==> src/rtl/sram_pkg.sv <==
// sram_pkg
//   Definitions shared by the SRAM memory-stage controller files:
//   FSM state encoding, the default data-space base address, SRAM data width
//   and a helper that sizes the wait-state counter.
//   No ports.
package sram_pkg;

  typedef enum logic [1:0] {
    IDLE = 2'd0,  // no access in progress
    LOW  = 2'd1,  // driving the low halfword
    HIGH = 2'd2,  // driving the high halfword
    DONE = 2'd3   // completion cycle, ready high
  } state_e;

  localparam logic [31:0] SRAM_BASE_ADDR_DEFAULT = 32'd1024;
  localparam int unsigned SRAM_DW                = 16;

  // ceil(log2(w)) bits, but never less than one so W=1 still has a register
  function automatic int unsigned cnt_width(input int unsigned w);
    return (w > 1) ? $clog2(w) : 1;
  endfunction

endpackage

==> src/rtl/sram_controller_if.sv <==
// sram_controller_if
//   Memory-stage request/response bundle between the pipeline and the SRAM
//   controller.
//   Signals:
//     rd_en, wr_en  word read / write request
//     address       byte address (word aligned)
//     write_data    store data
//     read_data     registered load data
//     ready         low while an access is pending (pipeline freeze)
//   Modports: master = pipeline side, slave = controller side.
interface sram_controller_if;

  logic        rd_en;
  logic        wr_en;
  logic [31:0] address;
  logic [31:0] write_data;
  logic [31:0] read_data;
  logic        ready;

  modport master (
    output rd_en, wr_en, address, write_data,
    input  read_data, ready
  );

  modport slave (
    input  rd_en, wr_en, address, write_data,
    output read_data, ready
  );

endinterface

==> src/rtl/sram_wait_counter.sv <==
// sram_wait_counter
//   Wait-state counter for one SRAM halfword phase. Counts 0..WAIT_CYCLES-1
//   and flags the final cycle.
//   Ports:
//     clk     clock, rising edge
//     rst_n   asynchronous active-low reset
//     clr_i   force the count back to 0 on the next edge
//     last_o  count equals WAIT_CYCLES-1
module sram_wait_counter
  import sram_pkg::*;
#(
  parameter int unsigned WAIT_CYCLES = 2
) (
  input  logic clk,
  input  logic rst_n,
  input  logic clr_i,
  output logic last_o
);

  localparam int unsigned   CW       = cnt_width(WAIT_CYCLES);
  localparam logic [CW-1:0] CNT_LAST = CW'(WAIT_CYCLES - 1);

  logic [CW-1:0] cnt_q;
  logic [CW-1:0] cnt_d;

  // The owner clears on the last cycle of a phase, so the count never wraps.
  always_comb begin
    cnt_d = clr_i ? '0 : cnt_q + CW'(1);
  end

  always_ff @(posedge clk or negedge rst_n) begin
    if (!rst_n) begin
      cnt_q <= '0;
    end else begin
      cnt_q <= cnt_d;
    end
  end

  assign last_o = (cnt_q == CNT_LAST);

endmodule

==> src/rtl/sram_controller.sv <==
// sram_controller
//   Serves 32-bit load/store requests from the memory stage as two 16-bit
//   accesses (low halfword, then high) to an asynchronous SRAM, each held for
//   WAIT_CYCLES cycles. ready is low while an access is pending.
//   Ports:
//     clk, rst_n    clock (rising edge), asynchronous active-low reset
//     bus           request/response bundle (slave side)
//     sram_addr     SRAM halfword address
//     sram_dq_out   write data to the pad
//     sram_dq_oe    pad output enable
//     sram_dq_in    read data from the pad
//     sram_we_n     SRAM write strobe, active low
module sram_controller
  import sram_pkg::*;
#(
  parameter logic [31:0] BASE_ADDR   = SRAM_BASE_ADDR_DEFAULT,
  parameter int unsigned WAIT_CYCLES = 2,
  parameter int unsigned SRAM_AW     = 18
) (
  input  logic                 clk,
  input  logic                 rst_n,
  sram_controller_if.slave     bus,
  output logic [SRAM_AW-1:0]   sram_addr,
  output logic [SRAM_DW-1:0]   sram_dq_out,
  output logic                 sram_dq_oe,
  input  logic [SRAM_DW-1:0]   sram_dq_in,
  output logic                 sram_we_n
);

  state_e      state_q, state_d;
  logic [31:0] addr_q;
  logic [31:0] wdata_q;
  logic        is_wr_q;
  logic [31:0] rdata_q;
  logic        ready;
  logic        req;
  logic        last;
  logic        cnt_clr;
  logic        in_access;
  logic        is_high;
  logic [31:0] offset;

  assign req       = bus.rd_en | bus.wr_en;
  assign in_access = (state_q == LOW) || (state_q == HIGH);
  assign is_high   = (state_q == HIGH);

  // Counter restarts at 0 on entry to LOW and again on entry to HIGH.
  assign cnt_clr = ~in_access | last;

  sram_wait_counter #(
    .WAIT_CYCLES (WAIT_CYCLES)
  ) u_wait (
    .clk    (clk),
    .rst_n  (rst_n),
    .clr_i  (cnt_clr),
    .last_o (last)
  );

  always_comb begin
    state_d = state_q;
    ready   = 1'b0;
    case (state_q)
      IDLE: begin
        ready = ~req;
        if (req) state_d = LOW;
      end
      LOW:     if (last) state_d = HIGH;
      HIGH:    if (last) state_d = DONE;
      DONE: begin
        ready   = 1'b1;
        state_d = IDLE;
      end
      default: state_d = IDLE;
    endcase
  end

  always_ff @(posedge clk or negedge rst_n) begin
    if (!rst_n) begin
      state_q <= IDLE;
      addr_q  <= '0;
      wdata_q <= '0;
      is_wr_q <= 1'b0;
      rdata_q <= '0;
    end else begin
      state_q <= state_d;
      // Simultaneous rd_en/wr_en is illegal; treat it as a write.
      if (state_q == IDLE && req) begin
        addr_q  <= bus.address;
        wdata_q <= bus.write_data;
        is_wr_q <= bus.wr_en;
      end
      // Sample the pad on the final wait cycle of each read phase.
      if (in_access && !is_wr_q && last) begin
        if (is_high) rdata_q[31:16] <= sram_dq_in;
        else         rdata_q[15:0]  <= sram_dq_in;
      end
    end
  end

  assign bus.ready     = ready;
  assign bus.read_data = rdata_q;

  // Pins come only from registered state and latched request, so an async
  // reset drops the write strobe immediately. The halfword address wraps by
  // truncation, with no range check.
  assign offset = addr_q - BASE_ADDR;

  always_comb begin
    sram_addr   = '0;
    sram_dq_out = '0;
    sram_dq_oe  = 1'b0;
    sram_we_n   = 1'b1;
    if (in_access) begin
      sram_addr = SRAM_AW'({offset[31:2], is_high});
      if (is_wr_q) begin
        sram_dq_oe  = 1'b1;
        sram_we_n   = 1'b0;
        sram_dq_out = is_high ? wdata_q[31:16] : wdata_q[15:0];
      end
    end
  end

endmodule

==> src/flat_wrapper.sv <==
// flat-port wrapper written by rule: the top's interface ports become plain ports
module sram_controller_flat import sram_pkg::*;
#(
  parameter logic [31:0] BASE_ADDR   = SRAM_BASE_ADDR_DEFAULT,
  parameter int unsigned WAIT_CYCLES = 2,
  parameter int unsigned SRAM_AW     = 18
)
  (clk, rst_n, sram_addr, sram_dq_out, sram_dq_oe, sram_dq_in, sram_we_n, bus_rd_en, bus_wr_en, bus_address, bus_write_data, bus_read_data, bus_ready);
  sram_controller_if bus_i ();
  input  logic clk;
  input  logic rst_n;
  output logic [SRAM_AW-1:0] sram_addr;
  output logic [SRAM_DW-1:0] sram_dq_out;
  output logic sram_dq_oe;
  input  logic [SRAM_DW-1:0] sram_dq_in;
  output logic sram_we_n;
  input wire logic [$bits(bus_i.rd_en)-1:0] bus_rd_en;
  input wire logic [$bits(bus_i.wr_en)-1:0] bus_wr_en;
  input wire logic [$bits(bus_i.address)-1:0] bus_address;
  input wire logic [$bits(bus_i.write_data)-1:0] bus_write_data;
  output wire logic [$bits(bus_i.read_data)-1:0] bus_read_data;
  output wire logic [$bits(bus_i.ready)-1:0] bus_ready;
  assign bus_i.rd_en = bus_rd_en;
  assign bus_i.wr_en = bus_wr_en;
  assign bus_i.address = bus_address;
  assign bus_i.write_data = bus_write_data;
  assign bus_read_data = bus_i.read_data;
  assign bus_ready = bus_i.ready;
  sram_controller #(.BASE_ADDR(BASE_ADDR), .WAIT_CYCLES(WAIT_CYCLES), .SRAM_AW(SRAM_AW)) u_core (.clk(clk), .rst_n(rst_n), .bus(bus_i), .sram_addr(sram_addr), .sram_dq_out(sram_dq_out), .sram_dq_oe(sram_dq_oe), .sram_dq_in(sram_dq_in), .sram_we_n(sram_we_n));
endmodule
==> config.mk <==
export PLATFORM = ihp-sg13g2
export DESIGN_NAME = sram_controller_flat
export DESIGN_NICKNAME = d
export VERILOG_FILES = /design/src/rtl/sram_pkg.sv /design/src/rtl/sram_controller_if.sv /design/src/rtl/sram_wait_counter.sv /design/src/rtl/sram_controller.sv /design/src/flat_wrapper.sv
export SDC_FILE = /design/constraint.sdc
export NUM_CORES = 1
export LEC_CHECK = 0
export ABC_AREA = 1
export BUFFER_PORTS_ARGS = -buffer_cell sg13g2_buf_4
export CAP_MARGIN = 30
export CORE_ASPECT_RATIO = 0.6
export CORE_MARGIN = 20
export CORE_UTILIZATION = 25
export CTS_CLUSTER_DIAMETER = 50
export DETAILED_ROUTE_END_ITERATION = 8
export HOLD_SLACK_MARGIN = 0.1
export PLACE_DENSITY = 0.53
export SETUP_SLACK_MARGIN = 0.1
export SYNTH_ARGS = -nofsm -noshare
export SYNTH_HDL_FRONTEND = slang
export SYNTH_SLANG_ARGS = --single-unit
==> constraint.sdc <==
create_clock -name clk -period 2.4 [get_ports clk]
set_input_delay 0.24 -clock clk [delete_from_list [all_inputs] [get_ports clk]]
set_output_delay 0.24 -clock clk [all_outputs]
set_load 0.02 [all_outputs]
==> run_results.csv, run 1 <==
group,metric,value,unit
clocking,clock_sinks,85,
routing,drtPass1Iterations,4,
die,well_tap_count,0,
timing,finalCritPeriodShare,0.703,
timing,slew_headroom,0.882,
grt,antenna_found_initial,0,
clocking,clk_latency,0.30,ns
timing,layout_setup_ws,0.713,ns
routing,wirelength,15700,um
die,start_util,0.256,
routing,ant_nets,0,
setup_path,endpoint,"sram_dq_out[2]",
timing,skew,0.00644,ns
flow_run,cap_violations,0,
status,violations,"fanout limit",
grt,grt_pass1_vias,3277,
power_and_ir_drop,clockPowerShare,0.219,
setup_path,critPathMaxFanout,8,
timing,fin_crit,1.69,ns
die,chipHeight,168,um
clocking,ctsLongestPathBuffers,2,
clocking,cts_buffers,17,
synth,netlist.area_leader.share,0.614,
die,die_x,253,um
clocking,cts_root_buf,"buf_8",
clocking,cts_setup_buffers,0,
routing,drc,0,
setup_path,timing.rr.end,"u_core.wdata_q[8]",
setup_path,end_kind,"output pin",
final_layout,fillers,1699,
power_and_ir_drop,combPwrFrac,0.315,
placement,gp_congestion,0.532,
setup_path,path_class,"reg -> out",
timing,tightest_slew,0.295,ns
synth,ys_warn_count,1,
placement,pre_cts_ws,0.966,ns
synth,syn_area,0.00678,mm2
timing,finalHoldViolCount,0,
timing,fmax,593,MHz
setup_path,cp.arrival,1.45,ns
final_layout,drive_gt1_frac,0.312,
synth,avgSynthCellArea,19.4,um2
power_and_ir_drop,p_switching,1.76,mW
setup_path,regToRegSetupSlack,1.17,ns
timing,slew_viol_final,0,
setup_path,startpoint,"u_core.state_q[1]",
power_and_ir_drop,swShare,0.260,
power_and_ir_drop,ir_worst_vdd,17.0,mV
synth,synth_seq_cells,85,
clocking,tritoncts,"built",
synth,synthCells,349,
routing,via_per_inst,5.34,
setup_path,crit_required,2.16,ns
routing,vias,2872,
setup_path,r2r_cells,5,
timing,setup_tns,0,ns
timing,drv_fanout,1,
placement,dpl.hpwl,12900,um
final_layout,finalNetCount,613,
die,dieArea,0.0423,mm2
status,status,"finished with violations",
clocking,htree_num_levels,4,
setup_path,worstSetupStartpointType,"register",
final_layout,diodes,0,
die,core_area,0.0265,mm2
timing,rsz0062_at_grt,"false",
synth,netlist_top_cells_area,"dfrbpq_1 61%, mux2_1 12%, nand2_1 8.1%",
clocking,ctsResizeCount,0,
timing,final-setup-viol-count,0,
clocking,cts.clk_slew.worst_paths,0.03,ns
synth,syn_nets,433,
min_path,hold_path.class,"in -> reg",
grt,grt_pass1_wl,24100,um
die,placementRows,33,
grt,grt_max_degree,17,
synth,synth_cell_types,20,
routing,drt_iter0_drc,78,
power_and_ir_drop,p_leak,1120,nW
placement,portBuffers,137,
synth,yosysSeqAreaShare,0.614,
die,io-pin-count,153,
grt,grtUsageTotal,0.0509,
clocking,cts_hold_buf,0,
setup_path,reg2reg_from,"u_core.state_q[0]",
final_layout,areaGrowthSynthToFinish,43.0,%
grt,gr-total-overflow,0,
final_layout,multiInputGateArea,0.00223,mm2
power_and_ir_drop,seqPwrFrac,0.466,
final_layout,seqCellArea,0.00416,mm2
routing,avgRoutedWirePerCell,29.1,um
power_and_ir_drop,power.internal,4.99,mW
power_and_ir_drop,power_density,695,mW/mm2
synth,yosys.area.top_type,"dfrbpq_1",
==> cell type report <==
type | count | share of cell area
sequential | 85 | 0.429
clock inverter | 11 | 0.00617
inverter | 31 | 0.0181
clock buffer | 17 | 0.0773
multi-input combinational | 216 | 0.230
timing repair buffer | 178 | 0.239
==> sequential cells by signal, summed over array words and instances (netlist names) <==
name and cells:
u_core.addr_q 17, u_core.bus.read_data 32, u_core.is_wr_q 1, u_core.state_q 2, u_core.u_wait.last_o 1, u_core.wdata_q 32
==> layer usage <==
metal	vias to the layer above	routed length, um	GRT usage	part of all wire
Metal1	1583	-	-	-
Metal5	-	0	0	0
Metal2	1281	8380	0.118	0.53
Metal3	8	7270	0.0890	0.46
Metal4	0	18	0	0.0011
==> power by group through the flow <==
stage | Combinational [mW] | Clock, mW | Sequential, mW
after CTS | 2.18 | 1.52 | 3.15
after detailed placement | 2.17 | 0 | 3.16
after floorplan | 1.11 | 0 | 3.23
after global routing | 2.34 | 1.58 | 3.21
after global placement | 2.15 | 0 | 3.16
final | 2.12 | 1.48 | 3.14
==> cell usage after synthesis (all sizes together) <==
master  instances
a21oi          29
buf            17
dfrbpq         85
inv            31
mux2           44
nand2          78
nand2b          1
nand3           3
nand4           1
nor2           13
nor2b           8
nor3            1
o21ai          37
xor2            1
==> metrics by stage <==
stage | instances | hold slack (ns) | power [mW] | utilization | instance area (um2)
4_1_cts | 535 | 0.104 | 6.85 | 0.365 | 9650
6_report | 538 | 0.127 | 6.74 | 0.367 | 9700
5_1_grt | 538 | 0.101 | 7.12 | 0.367 | 9700
3_5_place_dp | 507 | 0.262 | 5.34 | 0.334 | 8840
3_3_place_gp | 507 | 0.260 | 5.30 | 0.334 | 8840
2_1_floorplan | 349 | 0.243 | 4.34 | - | 6780
==> logic make-up after synthesis <==
family / Yosys count / synth area share
simple gates: 105 / 0.121
flops: 85 / 0.614
compound gates: 66 / 0.0883
buf+inv: 48 / 0.0572
mux: 44 / 0.118
xor+xnor: 1 / 0.00214
==> how the worst min path moves through the flow <==
stage | from | to | slack [ns] | cells past startpoint
final | bus_address[18] | u_core.addr_q[18] | 0.13 | 3
after global routing | bus_address[4] | u_core.addr_q[4] | 0.10 | 2
after CTS | bus_address[18] | u_core.addr_q[18] | 0.10 | 3
after detailed placement | u_core.u_wait.last_o | u_core.u_wait.last_o | 0.26 | 1
after global placement | u_core.u_wait.last_o | u_core.u_wait.last_o | 0.26 | 1
after floorplan | u_core.u_wait.last_o | u_core.u_wait.last_o | 0.24 | 1
==> layout by cell type, fill, tap and decap left out <==
cell,synthesis,routed
xor2_1,1,1
nand2b_2,1,1
nand2_1,76,76
inv_2,4,4
nor2_1,10,10
buf_4,1,137
nor2b_1,8,8
a21oi_1,29,29
buf_2,9,3
nor2_2,3,3
o21ai_1,37,37
inv_1,27,38
dfrbpq_1,85,85
buf_1,3,35
buf_16,0,16
buf_8,4,1
nand3_1,3,3
dlygate4sd3_1,0,3
nand2_2,2,2
mux2_1,44,44
nor3_2,1,1
nand4_1,1,1
==> worst max-delay path, cell delays in order (launching register included) <==
cell and delay, ns:
dfrbpq_1 0.20, inv_2 0.05, nor2_2 0.14, buf_1 0.22, buf_1 0.21, nand2_1 0.08
a21oi_1 0.12, buf_4 0.14
(Power assumes the default switching activity.)
==> inputs of run 2 (changes only) <==
==> constraint.sdc (replaced) <==
create_clock -name clk -period 1.6 [get_ports clk]
set_input_delay 0.16 -clock clk [delete_from_list [all_inputs] [get_ports clk]]
set_output_delay 0.16 -clock clk [all_outputs]
set_load 0.02 [all_outputs]
==> run 2 against run 1 <==
  * The run still ends with fanout limit unresolved
  * Die area did not move
  * Sequential power rose by 50%
  * Sequential share of layout area fell by 4.9 points
  * Combinational power rose by 65%
  * Critical endpoint is now sram_dq_out[14]
  * Largest power group unchanged
==> run_results.csv, run 2 (synthesis gave the netlist of run 1 again) <==
group,metric,value,unit
status,status,"finished with violations",
status,violations,"fanout limit",
clocking,htree_num_levels,4,
setup_path,max_stage_delay,0.19,ns
routing,wl_metal4,95,um
die,core_area,0.0265,mm2
setup_path,end_kind,"output pin",
grt,grtUsageTotal,0.0546,
grt,use_metal2,0.129,
final_layout,final_common_cell,"buf_4",
placement,portBuffers,137,
placement,gp_congestion,0.534,
routing,drc,0,
grt,grt_use_metal4,0,
setup_path,worstSetupStartpointType,"register",
clocking,clk_latency,0.30,ns
final_layout,final_cell_count_no_fill,620,
routing,wirelength,17000,um
routing,metal3_length,7560,um
die,chipHeight,168,um
timing,fin_crit,1.40,ns
die,dieArea,0.0423,mm2
clocking,cts.clk_slew.worst_paths,0.03,ns
routing,metal2_length,9340,um
setup_path,cp_common_cell,"buf_4",
timing,slew_headroom,0.885,
power_and_ir_drop,p_leak,1070,nW
die,placementRows,33,
final_layout,fillers,1615,
timing,slew_viol_final,0,
timing,layout_setup_ws,0.199,ns
clocking,cts_buffers,17,
final_layout,areaGrowthSynthToFinish,61.7,%
setup_path,crit_required,1.44,ns
min_path,hold_path.class,"in -> reg",
routing,ant_nets,0,
routing,avgRoutedWirePerCell,27.4,um
power_and_ir_drop,power_density,951,mW/mm2
die,die_x,253,um
routing,drtPass1Iterations,4,
power_and_ir_drop,ir_worst_vdd,13.6,mV
timing,setup_tns,0,ns
die,io-pin-count,153,
final_layout,drive_gt1_frac,0.302,
grt,grt_pass1_vias,3623,
setup_path,critPathMaxFanout,8,
timing,finalHoldViolCount,0,
clocking,cts_root_buf,"buf_8",
die,start_util,0.256,
timing,rsz0062_at_grt,"true",
timing,final-setup-viol-count,0,
placement,dpl.hpwl,13100,um
placement,placed_cells,514,
final_layout,finalNetCount,695,
timing,skew,0.0115,ns
final_layout,final_cell_mix,"140 x buf_4, 83 x dfrbpq_1, 75 x nand2_1, 66 x dlygate4sd3_1, 44 x mux2_1",
placement,dpl-instance-area,0.00891,mm2
final_layout,final_cell_area,0.0110,mm2
timing,fmax,714,MHz
grt,grt_use_metal3,0.0933,
final_layout,diodes,0,
routing,via_per_inst,5.17,
flow_run,cap_violations,0,
grt,gr-total-overflow,0,
placement,pre_cts_ws,0.258,ns
clocking,clock_sinks,85,
clocking,ctsLongestPathBuffers,2,
clocking,tritoncts,"built",
setup_path,path_class,"reg -> out",
grt,grt_pass1_wl,26100,um
setup_path,cp.arrival,1.24,ns
timing,tightest_slew,0.288,ns
setup_path,cp_cell_sequence,"inv_2 -> nor2_2 -> buf_2 -> buf_8 -> buf_4 -> nand2_1 -> a21oi_1 -> buf_4",
grt,busiest_layer,"Metal2",
routing,vias,3205,
grt,antenna_found_initial,0,
grt,grt_max_degree,17,
routing,drt_iter0_drc,84,
timing,drv_fanout,1,
setup_path,slowest_stage,"dfrbpq_1",
timing,finalCritPeriodShare,0.876,
die,well_tap_count,0,
## run 2: where the power goes
| part | total [mW] | switching, mW | internal (mW) |
|---|---|---|---|
| clock | 2.23 | 0.712 | 1.52 |
| combinational | 3.49 | 1.64 | 1.85 |
| sequential | 4.72 | 0.382 | 4.34 |
| total | 10.4 | 2.74 | 7.70 |
## run 2: layer usage
layer   vias to the layer above  share of wire
Metal1                     1746              -
Metal3                       18           0.44
Metal2                     1439           0.55
Metal4                        2         0.0056
Metal5                        -        0.00035
## run 2: what timing repair did
item                                   4_1_cts  5_1_grt
hold buffers                                66        0
setup buffers                                6        6
pin swaps                                    2        6
endpoints found under the hold margin       81        0
setup endpoints to repair                   18       22
resized for setup                            4       17
## run 2: critical path: cells and delay by family (launching register included)
family                 cells  cell delay (ns)
DFF                        1             0.19
buffers and inverters      5             0.50
AOI/OAI and AO/OA          1             0.11
and+or+nand+nor            2             0.14
## run 2: metrics by stage
step                      utilization  power [mW]  hold slack (ns)
final                           0.415        10.4            0.114
after global routing            0.415        11.0            0.105
after CTS                       0.410        10.5            0.101
after detailed placement        0.337        8.05            0.260
after global placement          0.337        8.00            0.256
after floorplan                     -        6.52            0.243
## run 2: worst paths after layout
check	from	to	slack [ns]	cells past startpoint
min	sram_dq_in[11]	u_core.bus.read_data[27]	0.11	3
max	u_core.state_q[1]	sram_dq_out[14]	0.20	8
min reg2reg	u_core.u_wait.last_o	u_core.u_wait.last_o	0.27	1
max reg2reg	u_core.state_q[1]	u_core.bus.read_data[29]	0.48	7
min in group asynchronous	rst_n	u_core.bus.read_data[6]	0.48	2
max in group asynchronous	rst_n	u_core.is_wr_q	0.62	4
## run 2: area by class of cell
type	instances	area (um2)	area share
Clock buffer	17	749	0.0683
Clock inverter	11	59.9	0.00546
Inverter	31	180	0.0164
Multi-Input combinational cell	216	2240	0.204
Sequential cell	85	4170	0.380
Timing Repair Buffer	260	3570	0.326
==> inputs of run 3 (changes only) <==
--- a/config.mk
+++ b/config.mk
@@ -10,11 +10,10 @@
 export CAP_MARGIN = 30
 export CORE_ASPECT_RATIO = 0.6
 export CORE_MARGIN = 20
-export CORE_UTILIZATION = 25
-export CTS_CLUSTER_DIAMETER = 50
+export CORE_UTILIZATION = 54
 export DETAILED_ROUTE_END_ITERATION = 8
 export HOLD_SLACK_MARGIN = 0.1
-export PLACE_DENSITY = 0.53
+export PLACE_DENSITY = 0.94
 export SETUP_SLACK_MARGIN = 0.1
 export SYNTH_ARGS = -nofsm -noshare
 export SYNTH_HDL_FRONTEND = slang
==> constraint.sdc (replaced) <==
create_clock -name clk -period 1.75 [get_ports clk]
set_input_delay 0.175 -clock clk [delete_from_list [all_inputs] [get_ports clk]]
set_output_delay 0.175 -clock clk [all_outputs]
set_load 0.02 [all_outputs]
==> run 3 against run 2 <==
  * The flow still finishes with violations (fanout limit)
  * Sequential power shrank 7.8%
  * Setup slack worse by 0.0070 ns
  * First-iteration DRC count is 60% higher
  * Clock skew shrank 0.0072 ns
  * Worst hold slack improved by 0.0088 ns
  * Critical endpoint is now sram_addr[16]
  * Largest power group unchanged
==> run_results.csv, run 3 (synthesis gave the netlist of run 1 again) <==
group,metric,value,unit
status,status,"finished with violations",
status,violations,"fanout limit",
setup_path,crit_buf_inv,2,
clocking,cts_root_buf,"buf_8",
placement,gp_congestion,0.578,
power_and_ir_drop,ir_worst_vdd,31.0,mV
setup_path,path_class,"reg -> out",
grt,gr-total-overflow,0,
timing,slew_viol_final,0,
power_and_ir_drop,power.internal,6.95,mW
timing,slew_headroom,0.854,
die,well_tap_count,0,
final_layout,final_cell_area,0.0108,mm2
timing,finalCritPeriodShare,0.891,
die,die_x,185,um
grt,grt_pass1_wl,27200,um
setup_path,cp_cell_sequence,"nor2_2 -> nand4_1 -> buf_2 -> nor3_2 -> nand2_1 -> a21oi_1 -> buf_4",
grt,antenna_found_initial,0,
routing,metal2_length,10500,um
power_and_ir_drop,fin_total_pwr,9.56,mW
grt,grt_use_metal4,0.00315,
routing,via_per_inst,5.70,
grt,grt_max_degree,17,
final_layout,seqCellArea,0.00416,mm2
die,dieArea,0.0234,mm2
clocking,ctsLongestPathBuffers,2,
final_layout,areaGrowthSynthToFinish,58.9,%
die,start_util,0.565,
setup_path,worstSetupStartpointType,"register",
grt,busiest_layer,"Metal2",
setup_path,cp.arrival,1.38,ns
clocking,cts.clk_slew.worst_paths,0.03,ns
grt,grtUsageTotal,0.104,
setup_path,critPathMaxFanout,5,
final_layout,drive_gt1_frac,0.282,
routing,metal3_length,7260,um
power_and_ir_drop,seqPwrFrac,0.455,
die,core_area,0.0120,mm2
power_and_ir_drop,p_leak,215,nW
routing,wl_metal4,524,um
die,io-pin-count,153,
clocking,clk_latency,0.29,ns
routing,wirelength,18300,um
timing,setup_tns,0,ns
setup_path,end_kind,"output pin",
clocking,tritoncts,"built",
routing,drtPass1Iterations,4,
final_layout,finalNetCount,681,
placement,placed_cells,509,
setup_path,slowest_stage,"dfrbpq_1",
min_path,hold_path.class,"in -> reg",
final_layout,fillers,299,
final_layout,final_cell_count_no_fill,606,
timing,fmax,642,MHz
clocking,cts_buffers,17,
grt,use_metal2,0.284,
placement,portBuffers,137,
final_layout,final_common_cell,"buf_4",
final_layout,final_util,0.897,
clocking,htree_num_levels,4,
timing,fin_crit,1.56,ns
routing,ant_nets,0,
final_layout,final_cell_mix,"138 x buf_4, 85 x dfrbpq_1, 76 x nand2_1, 65 x dlygate4sd3_1, 44 x mux2_1",
power_and_ir_drop,power_density,887,mW/mm2
power_and_ir_drop,p_switching,2.61,mW
placement,dpl.hpwl,12100,um
routing,drc,0,
grt,grt_use_metal3,0.148,
power_and_ir_drop,clockPowerShare,0.209,
power_and_ir_drop,combPwrFrac,0.335,
setup_path,crit_required,1.57,ns
placement,dpl-instance-area,0.00888,mm2
timing,finalHoldViolCount,0,
grt,grt_pass1_vias,3628,
timing,final-setup-viol-count,0,
flow_run,cap_violations,0,
die,placementRows,22,
setup_path,path_delay_family,"simple AND/OR/NAND/NOR gates",
setup_path,max_stage_delay,0.23,ns
final_layout,multiInputGateArea,0.00223,mm2
routing,avgRoutedWirePerCell,30.2,um
timing,skew,0.00423,ns
power_and_ir_drop,swShare,0.273,
timing,tightest_slew,0.365,ns
timing,rsz0062_at_grt,"false",
routing,vias,3453,
clocking,clock_sinks,85,
timing,drv_fanout,1,
die,chipHeight,127,um
routing,drt_iter0_drc,134,
final_layout,diodes,0,
-- run 3: worst register-to-register path, delay by kind of cell (launching register included) --
| family | cells | stage delay [ns] |
|---|---|---|
| flip-flops | 1 | 0.20 |
| AO/OA/AOI/OAI | 1 | 0.06 |
| buffers and inverters | 4 | 0.47 |
| AND/OR/NAND/NOR | 2 | 0.43 |
-- run 3: final cells by class --
| cell class | count | area share |
|---|---|---|
| sequential | 85 | 0.386 |
| multi-input combinational | 216 | 0.207 |
| clock inverter | 11 | 0.00555 |
| clock buffer | 17 | 0.0695 |
| timing repair buffer | 246 | 0.315 |
| inverter | 31 | 0.0163 |
-- run 3: per-layer routing --
layer | up-vias | share of wire
Metal1 | 1718 | -
Metal2 | 1643 | 0.57
Metal3 | 92 | 0.40
Metal5 | - | 0
Metal4 | 0 | 0.029
-- run 3: metrics by stage --
| step | worst slack [ns] | hold slack [ns] |
|---|---|---|
| CTS | 0.103 | 0.101 |
| global route | 0.0850 | 0.126 |
| finish | 0.192 | 0.123 |
| global placement | 0.461 | 0.259 |
| detailed placement | 0.431 | 0.262 |
| floorplan | 0.725 | 0.243 |
-- run 3: final timing paths --
kind                                      start                      end  slack, ns  cells after the start
max                           u_core.addr_q[10]            sram_addr[16]       0.19                      7
min                                   bus_wr_en           u_core.is_wr_q       0.12                      3
max reg2reg                   u_core.state_q[0]        u_core.addr_q[17]       0.46                      7
min reg2reg                u_core.u_wait.last_o     u_core.u_wait.last_o       0.27                      1
max in group asynchronous                 rst_n           u_core.is_wr_q       1.10                      3
min in group asynchronous                 rst_n  u_core.bus.read_data[8]       0.25                      2
-- run 3: power by group through the flow --
stage | registers, mW | logic (mW) | clock network [mW]
floorplan | 4.44 | 1.52 | 0
global placement | 4.30 | 2.92 | 0
detailed placement | 4.34 | 3.00 | 0
CTS | 4.33 | 3.13 | 2.00
global route | 4.42 | 3.44 | 2.08
finish | 4.35 | 3.21 | 2.00
-- run 3: what timing repair did --
item | in CTS | in global routing
endpoints found under the setup margin | 0 | 21
gates resized for setup | 0 | 2
hold endpoints to repair | 78 | 1
setup buffers | 0 | 4
hold buffers | 64 | 1
